===== src/rtl/pipe_issue_ctrl.sv =====
// Fetch/issue sequencer and RAW hazard interlock for the 5-stage SCPU pipeline.
// Tracks destinations of instructions in EXE/DM/WB and stalls ID until no older producer remains.
module pipe_issue_ctrl #(
  parameter int                ADDR_W   = 8,
  parameter logic [ADDR_W-1:0] END_ADDR = 8'hFF,
  parameter int                DEPTH    = 3,
  parameter int                CNT_W    = 16
) (
  input  logic              clk,
  input  logic              rst_n,
  input  logic              start,
  input  logic [15:0]       id_ins,
  output logic [ADDR_W-1:0] ins_index,
  output logic              ifid_we,
  output logic              id_bubble,
  output logic              busy,
  output logic              done,
  output logic [CNT_W-1:0]  stall_cnt
);

  typedef enum logic [1:0] {
    S_IDLE  = 2'd0,
    S_RUN   = 2'd1,
    S_DRAIN = 2'd2,
    S_DONE  = 2'd3
  } state_e;

  state_e            state_q, state_d;
  logic [ADDR_W-1:0] pc_q, pc_d;
  logic              id_v_q, id_v_d;
  logic [DEPTH-1:0]  sb_v_q, sb_v_d;
  logic [1:0]        sb_rd_q [DEPTH];
  logic [1:0]        sb_rd_d [DEPTH];
  logic [CNT_W-1:0]  stall_cnt_q, stall_cnt_d;

  logic [3:0] op_s;
  logic [1:0] ra_s, rb_s;
  logic       op_alu_s, op_halt_s, op_reads_s;
  logic       match_s, hz_s, issue_s, fetch_ok_s, active_s, restart_s;
  logic       unused_s;

  assign op_s       = id_ins[15:12];
  assign ra_s       = id_ins[11:10];
  assign rb_s       = id_ins[9:8];
  assign unused_s   = ^id_ins[7:0];
  assign op_alu_s   = (op_s >= 4'h1) && (op_s <= 4'h7);
  assign op_halt_s  = (op_s == 4'hF);
  assign op_reads_s = (op_s != 4'h0) && !op_halt_s;
  assign active_s   = (state_q == S_RUN) || (state_q == S_DRAIN);
  assign restart_s  = start && ((state_q == S_IDLE) || (state_q == S_DONE));

  // Any valid in-flight destination matching a source operand of the ID instruction.
  always_comb begin
    match_s = 1'b0;
    for (int i = 0; i < DEPTH; i++) begin
      if (sb_v_q[i] && ((sb_rd_q[i] == ra_s) || (sb_rd_q[i] == rb_s))) begin
        match_s = 1'b1;
      end else begin
        match_s = match_s;
      end
    end
  end

  assign hz_s       = id_v_q && op_reads_s && match_s;
  assign issue_s    = id_v_q && !hz_s && op_reads_s;
  assign fetch_ok_s = !hz_s && !(id_v_q && op_halt_s) && (pc_q != END_ADDR);
  assign id_bubble  = !issue_s;
  assign ins_index  = pc_q;
  assign stall_cnt  = stall_cnt_q;

  // State, PC, ID-valid, scoreboard and stall counter registers.
  always_ff @(posedge clk or negedge rst_n) begin
    if (!rst_n) begin
      state_q     <= S_IDLE;
      pc_q        <= '0;
      id_v_q      <= 1'b0;
      sb_v_q      <= '0;
      stall_cnt_q <= '0;
      for (int i = 0; i < DEPTH; i++) begin
        sb_rd_q[i] <= 2'd0;
      end
    end else begin
      state_q     <= state_d;
      pc_q        <= pc_d;
      id_v_q      <= id_v_d;
      sb_v_q      <= sb_v_d;
      stall_cnt_q <= stall_cnt_d;
      for (int i = 0; i < DEPTH; i++) begin
        sb_rd_q[i] <= sb_rd_d[i];
      end
    end
  end

  // Next-state logic; DRAIN ends once ID and the scoreboard will both be empty.
  always_comb begin
    state_d = state_q;
    case (state_q)
      S_IDLE, S_DONE: begin
        if (start) begin
          state_d = S_RUN;
        end else begin
          state_d = state_q;
        end
      end
      S_RUN: begin
        if ((id_v_q && op_halt_s) || (pc_q == END_ADDR)) begin
          state_d = S_DRAIN;
        end else begin
          state_d = S_RUN;
        end
      end
      S_DRAIN: begin
        if (!id_v_d && (sb_v_d == '0)) begin
          state_d = S_DONE;
        end else begin
          state_d = S_DRAIN;
        end
      end
      default: state_d = S_IDLE;
    endcase
  end

  // FSM outputs decoded from the current state.
  always_comb begin
    ifid_we = 1'b0;
    busy    = 1'b0;
    done    = 1'b0;
    case (state_q)
      S_RUN: begin
        ifid_we = fetch_ok_s;
        busy    = 1'b1;
      end
      S_DRAIN: busy = 1'b1;
      S_DONE:  done = 1'b1;
      default: ifid_we = 1'b0;
    endcase
  end

  // PC, ID-valid and stall counter updates. NOP and HALT are consumed without entering EXE.
  always_comb begin
    pc_d        = pc_q;
    id_v_d      = id_v_q;
    stall_cnt_d = stall_cnt_q;
    if (restart_s) begin
      pc_d        = '0;
      stall_cnt_d = '0;
    end else if (ifid_we) begin
      pc_d = pc_q + ADDR_W'(1);
    end else begin
      pc_d = pc_q;
    end
    if (!active_s) begin
      id_v_d = 1'b0;
    end else if (ifid_we) begin
      id_v_d = 1'b1;
    end else if (id_v_q && !hz_s) begin
      id_v_d = 1'b0;
    end else begin
      id_v_d = id_v_q;
    end
    if (!restart_s && active_s && hz_s && (stall_cnt_q != {CNT_W{1'b1}})) begin
      stall_cnt_d = stall_cnt_q + CNT_W'(1);
    end else begin
      stall_cnt_d = stall_cnt_d;
    end
  end

  // Scoreboard shifts every cycle; only issued ALU ops occupy a valid slot.
  always_comb begin
    sb_v_d     = '0;
    sb_v_d[0]  = issue_s && op_alu_s;
    sb_rd_d[0] = ra_s;
    for (int i = 1; i < DEPTH; i++) begin
      sb_v_d[i]  = sb_v_q[i-1];
      sb_rd_d[i] = sb_rd_q[i-1];
    end
  end

endmodule


===== config.mk =====
export PLATFORM = asap7
export DESIGN_NAME = pipe_issue_ctrl
export DESIGN_NICKNAME = d
export VERILOG_FILES = /design/src/rtl/pipe_issue_ctrl.sv
export SDC_FILE = /design/constraint.sdc
export NUM_CORES = 1
export LEC_CHECK = 0
export ABC_CLOCK_PERIOD_IN_PS = 470
export BUFFER_PORTS_ARGS = -buffer_cell BUFx3_ASAP7_75t_R
export CAP_MARGIN = 25
export CORE_ASPECT_RATIO = 0.6
export CORE_MARGIN = 3
export CORE_UTILIZATION = 25
export CORNER = BC
export CTS_BUF_LIST = BUFx2_ASAP7_75t_R BUFx4_ASAP7_75t_R BUFx8_ASAP7_75t_R
export CTS_CLUSTER_SIZE = 25
export DETAILED_ROUTE_END_ITERATION = 8
export PLACE_DENSITY_LB_ADDON = 0.25
export SYNTH_ARGS = -nofsm -noshare
export SYNTH_HDL_FRONTEND = slang
export SYNTH_SLANG_ARGS = --single-unit
export TNS_END_PERCENT = 50

===== constraint.sdc =====
# times in ps, capacitances in fF
create_clock -name clk -period 470 [get_ports clk]
set_input_delay 47 -clock clk [delete_from_list [all_inputs] [get_ports clk]]
set_output_delay 47 -clock clk [all_outputs]
set_load 1 [all_outputs]

**Word-level counts from Yosys, hierarchy flattened**

Index checks and enable logic that the tools add are counted.
W data, S select, Z words.

- Output and inout port bits: 28
- Register bits: 36
- Logic and storage cells: 80

- Reduce and logical (&&, ||, !) cells: 37
- Mux-type cells: 17
- Order comparisons: 2
- $add $sub $neg: 2
- Eq/ne operators: 14

Operator list:

| operator | number |
|---|---|
| $mux W16 | 2 |
| $logic_and A1 B1 Y1 | 18 |
| $add A16 B1 Y16 const B | 1 |
| $mux W8 | 2 |
| $ne A16 B16 Y1 const B | 1 |
| $eq A2 B2 Y1 | 6 |
| $mux W1 | 10 |
| $add A8 B1 Y8 const B | 1 |
| $eq A8 B8 Y1 const B | 1 |
| $ne A8 B8 Y1 const B | 1 |
| $logic_not A1 Y1 | 6 |
| $logic_or A1 B1 Y1 | 6 |
| $pmux W2 S3 | 1 |
| $eq A2 B2 Y1 const B | 2 |
| $eq A4 B4 Y1 const B | 1 |
| $ge A4 B1 Y1 const B | 1 |
| $le A4 B3 Y1 const B | 1 |
| $mux W2 | 2 |
| $reduce_bool A2 Y1 | 2 |
| $reduce_bool A4 Y1 | 1 |
| $reduce_or A2 Y1 | 2 |
| $logic_not A3 Y1 | 1 |
| $eq A2 B1 Y1 const B | 1 |
| $logic_not A2 Y1 | 1 |
| $ne A2 B2 Y1 const B | 1 |

**Depth between registers and ports, before layout**

- Depth after elaboration: 17
- Gate-level depth with buffers: 8

**Worst setup path after synthesis**

Ideal clock, no wire load.

- Path type: reg-to-reg
- Start: register stall_cnt_q[0] (netlist: stall_cnt[0])
- End: register stall_cnt_q[10] (netlist: stall_cnt[10])
- Cell stages (with the launch flop): 9
- Setup time: 14.6 ps
- Path buffers: 2
- Setup slack: 243.2 ps
- Arrival: 212.2 ps
- Cell sequence: DFFASRHQNx1 -> OR5x1 -> BUFx3 -> NOR3x2 -> AO31x2 -> OA31x2 -> BUFx3 -> AO21x1 -> AO21x2

- Word-level cells in the longest chain between the ends: 3
- Elaborated cells between the ends (all ways): 5
- Classes of those cells: 1 x add/sub; 1 x eq/ne; 1 x mux; 2 x reduce/logical

RTL lines:

| element | RTL line | source |
|---|---|---|
| start, declared | 34 | `logic [CNT_W-1:0] stall_cnt_q, stall_cnt_d;` |
| start signal, assigned | 87 | `stall_cnt_q <= stall_cnt_d;` |
| branches (longest 3 deep; another with $add A16 B1 Y16) | -- |  |

Parallel ways; which one is timed is not known.
A chain may end at the register's enable or synchronous reset.

**Worst setup path in the final report**

- Start: register pc_q[4] (netlist: ins_index[4])
- End: output port ifid_we

- Word-level cells in the longest chain between the ends: 3

RTL lines:

| element | RTL line | source |
|---|---|---|
| start, declared | 29 | `logic [ADDR_W-1:0] pc_q, pc_d;` |
| start signal, assigned | 84 | `pc_q <= pc_d;` |
| $ne A8 B8 Y1 | 66 | `assign fetch_ok_s = !hz_s && !(id_v_q && op_halt_s) && (pc_q != END_ADDR);` |
| $logic_and A1 B1 Y1 | 66 |  |
| $mux W1 | 128 | `case (state_q)` |
| end, declared | 14 | `output logic ifid_we,` |

No other way between the ends.

==> impl_metrics.csv <==
group,metric,value,unit
global_routing,track_usage,2.95,%
global_routing,grt_max_degree,37,
cells_and_area,drive_above_1_share,28.6,%
place,gp_congestion,0.530,
die,dieWidth,20.3,um
global_routing,grt_pass1_vias,1896,
setup_path,critPathTopFamily,"simple AND/OR/NAND/NOR gates",
setup_path,worst_r2r_endpoint,"stall_cnt[8]",
synthesis,postSynthCellCount,214,
cells_and_area,layoutNonFillerInstCount,347,
sta,slew_headroom,69.6,%
synthesis,synthXorXnorAreaFrac,7.79,%
drt,firstDrtPassIters,4,
sta,fin_tns_setup,0,ps
sta,layout_worst_path_cycle_share,63.0,%
setup_path,cp-end-kind,"primary output",
die,start_util,26.6,%
die,core,116,sq um
setup_path,critPathRequiredTime,423,ps
sta,fin_skew,2.00,ps
cells_and_area,layout.cells.most_common_list,"INVx1 (38), BUFx3 (38), DFFASRHQNx1 (36), TIEHIx1 (36), AO21x1 (18)",
die,pin_count,47,
clocking,cts_post_setup_buffers_inserted,0,
clocking,clkSlewWorstSetupHoldPaths,17,ps
setup_path,max_stage_delay,57,ps
cells_and_area,num_antenna_cells,0,
synthesis,synth-simple-area-share,22.0,%
drt,vias,2120,
clocking,cts_buffers,5,
synthesis,yosysWarnings,1,
synthesis,ys_seq_elements,36,
drt,drtIter0Drc,71,
synthesis,ys_types,40,
drt,routed_wl,705,um
place,dpl.hpwl,545,um
die,die_h,14.6,um
die,rows,30,
sta,max_freq,3380,MHz
setup_path,r2r-start,"stall_cnt[0]",
setup_path,path_max_fanout,9,
setup_path,cp_slowest_cell,"DFFASRHQNx1",
setup_path,crit_chain,"OR5x1, OR4x1, AND4x2, OAI21x1, INVx6, BUFx3",
global_routing,grt_first_pass_wirelength,1070,um
sta,min_period,296,ps
sta,final_hold_viol_count,0,
place,dp_cells,339,
power_and_ir_drop,leakage,19.0,nW
setup_path,path_buf_inv,2,
drt,drc,0,
place,place_area,36.7,sq um
setup_path,reg2reg_depth,6,
outcome,status,"finished, final reports clean",
synthesis,ys_seq_area_share,44.2,%
hold_path,holdPathEnd,"sb_rd_d[3]",
synthesis,syn_area,30.9,sq um
cells_and_area,layout.nets,305,
synthesis,synth.avg_cell_area,0.144,sq um
die,design.die.area,297,sq um
cells_and_area,postLayoutCellArea,37.7,sq um
synthesis,synth_compound_area_share,17.7,%
power_and_ir_drop,p_per_area,9980,nW/um^2
hold_path,min-delay-path-class,"primary input to flop",
setup_path,r2r_setup_slack,226,ps
place,numPortBuffers,38,
power_and_ir_drop,report.power.total,376,uW
sta,grt_setup_unrepaired,"no",
clocking,postCtsResizedCells,0,
global_routing,grt_overflow,0,
sta,finalSetupViolCount,0,
drt,drt.antenna.violating_nets,0,
flow_run,drv_cap,0,
setup_path,start_kind,"flop",
setup_path,path_class,"flop to primary output",
power_and_ir_drop,peakVddDrop,1.79,mV
drt,wl_per_cell,2.03,um
setup_path,worstPathArrival,249,ps
clocking,cts_root_buf,"BUFx4",
clocking,clkLatencyLatePin,42,ps
synthesis,synth-adder-area-share,0,%
clocking,ctsHoldBuffers,0,
cells_and_area,area_delta_synth_final,22.0,%
sta,final_max_slew_viol_count,0,
hold_path,holdCritStartpoint,"id_ins[11]",
clocking,clk_path_buf_depth,2,
cells_and_area,post-route-util,32.5,%
clocking,cts.htree.levels,2,
hold_path,min_path_cells,1,
synthesis,synth_comb_area_leader,"simple AND/OR/NAND/NOR gates",
clocking,cts.sinks,36,
setup_path,worstSetupStartpoint,"ins_index[4]",
drt,avgViaCountPerCell,6.11,
clocking,cts_tree,"done",
sta,worstMarginPinSlew,97.3,ps
## cell usage after synthesis
library cell | instances | area share, %
AOI21x1 | 3 | 1.1
AO33x2 | 1 | 0.47
NOR2x1 | 15 | 4.2
BUFx3 | 4 | 1.1
OR2x2 | 2 | 0.57
AO22x1 | 2 | 0.85
BUFx4f | 1 | 0.38
AO221x1 | 4 | 1.9
TIEHIx1 | 1 | 0.14
OR4x1 | 4 | 1.3
BUFx2 | 2 | 0.47
AO31x2 | 1 | 0.76
OA31x2 | 1 | 0.71
INVx1 | 38 | 5.4
NOR3x1 | 1 | 0.52
DFFASRHQNx1 | 36 | 44
NAND2x1 | 10 | 2.8
XNOR2x2 | 3 | 1.6
AND4x2 | 1 | 0.38
INVx6 | 1 | 0.38
AOI211x1 | 1 | 0.57
OR2x4 | 1 | 0.38
OAI22x1 | 1 | 0.47
OA222x2 | 1 | 0.57
AND2x2 | 5 | 1.4
NOR3x2 | 2 | 1.9
AO21x1 | 18 | 5.1
AO32x1 | 4 | 1.5
XOR2x2 | 12 | 6.2
OR4x2 | 1 | 0.38
OR5x1 | 2 | 0.76
AOI22x1 | 3 | 1.4
OA211x2 | 2 | 0.76
OR3x1 | 9 | 2.5
AO21x2 | 1 | 0.33
OR3x4 | 1 | 0.42
BUFx6f | 1 | 0.47
AND4x1 | 2 | 0.66
OAI21x1 | 3 | 1.1
AND3x1 | 13 | 3.7
## cell type report
class	instances	area, sq um
well taps	60	1.75
clock inverters	1	0.0729
inverters	39	1.78
tie cells	36	1.57
repair buffers	38	3.32
multi-input cells	130	14.7
flip-flops and latches	36	13.6
clock buffers	7	0.860
fillers	556	78.3
## through the flow
| stage | hold slack [ps] | worst slack, ps |
|---|---|---|
| final | 5.97 | 174 |
| after global routing | 3.63 | 163 |
| after CTS | 4.49 | 173 |
| after detailed placement | 37.9 | 217 |
| after global placement | 37.1 | 217 |
| after floorplan | 30.1 | 243 |
## worst max-delay path by stage
| stage | endpoint | cells after the start |
|---|---|---|
| 2_1_floorplan | stall_cnt[10] | 8 |
| 3_3_place_gp | ifid_we | 7 |
| 3_5_place_dp | ifid_we | 7 |
| 4_1_cts | ifid_we | 6 |
| 5_1_grt | ifid_we | 6 |
| 6_report | ifid_we | 6 |
## registers in the layout, summed over array words and instances, names as in the netlist
signal,flops
state_q,2
sb_v_q,3
sb_rd_d,4
sb_rd_q,2
ins_index,8
stall_cnt,16
id_v_q,1
## worst reg2reg max path, stage by stage, from the launching register on
cell and delay [ps]:
DFFASRHQNx1 57, OR5x1 58, NOR3x2 24, AO31x2 26, NOR3x2 30, AND3x1 25
AO221x1 21
## cells by family (layout without fill, tap and decap cells)
family / after synthesis / count (layout)
AO/OA/AOI/OAI: 46 / 46
XOR/XNOR: 15 / 15
buffers and inverters: 47 / 85
flip-flops: 36 / 36
other: 1 / 36
AND/OR/NAND/NOR: 69 / 69
## routing by layer
| metal | up-vias | track usage [%] | wire, um |
|---|---|---|---|
| M5 | 0 | 1.29 | 33 |
| M7 | - | 0 | 0 |
| M1 | 826 | - | - |
| M3 | 96 | 4.70 | 279 |
| M4 | 29 | 1.61 | 70 |
| M6 | 0 | 0 | 0 |
| M2 | 1169 | 6.96 | 321 |
## where the power goes
| group | leakage [nW] | total [mW] | switching, mW | internal [mW] |
|---|---|---|---|---|
| clock network | 0.734 | 0.0861 | 0.0405 | 0.0456 |
| registers | 3.90 | 0.135 | 0.0250 | 0.110 |
| logic | 14.4 | 0.155 | 0.0767 | 0.0780 |
Power figures use the tool's default switching activity.
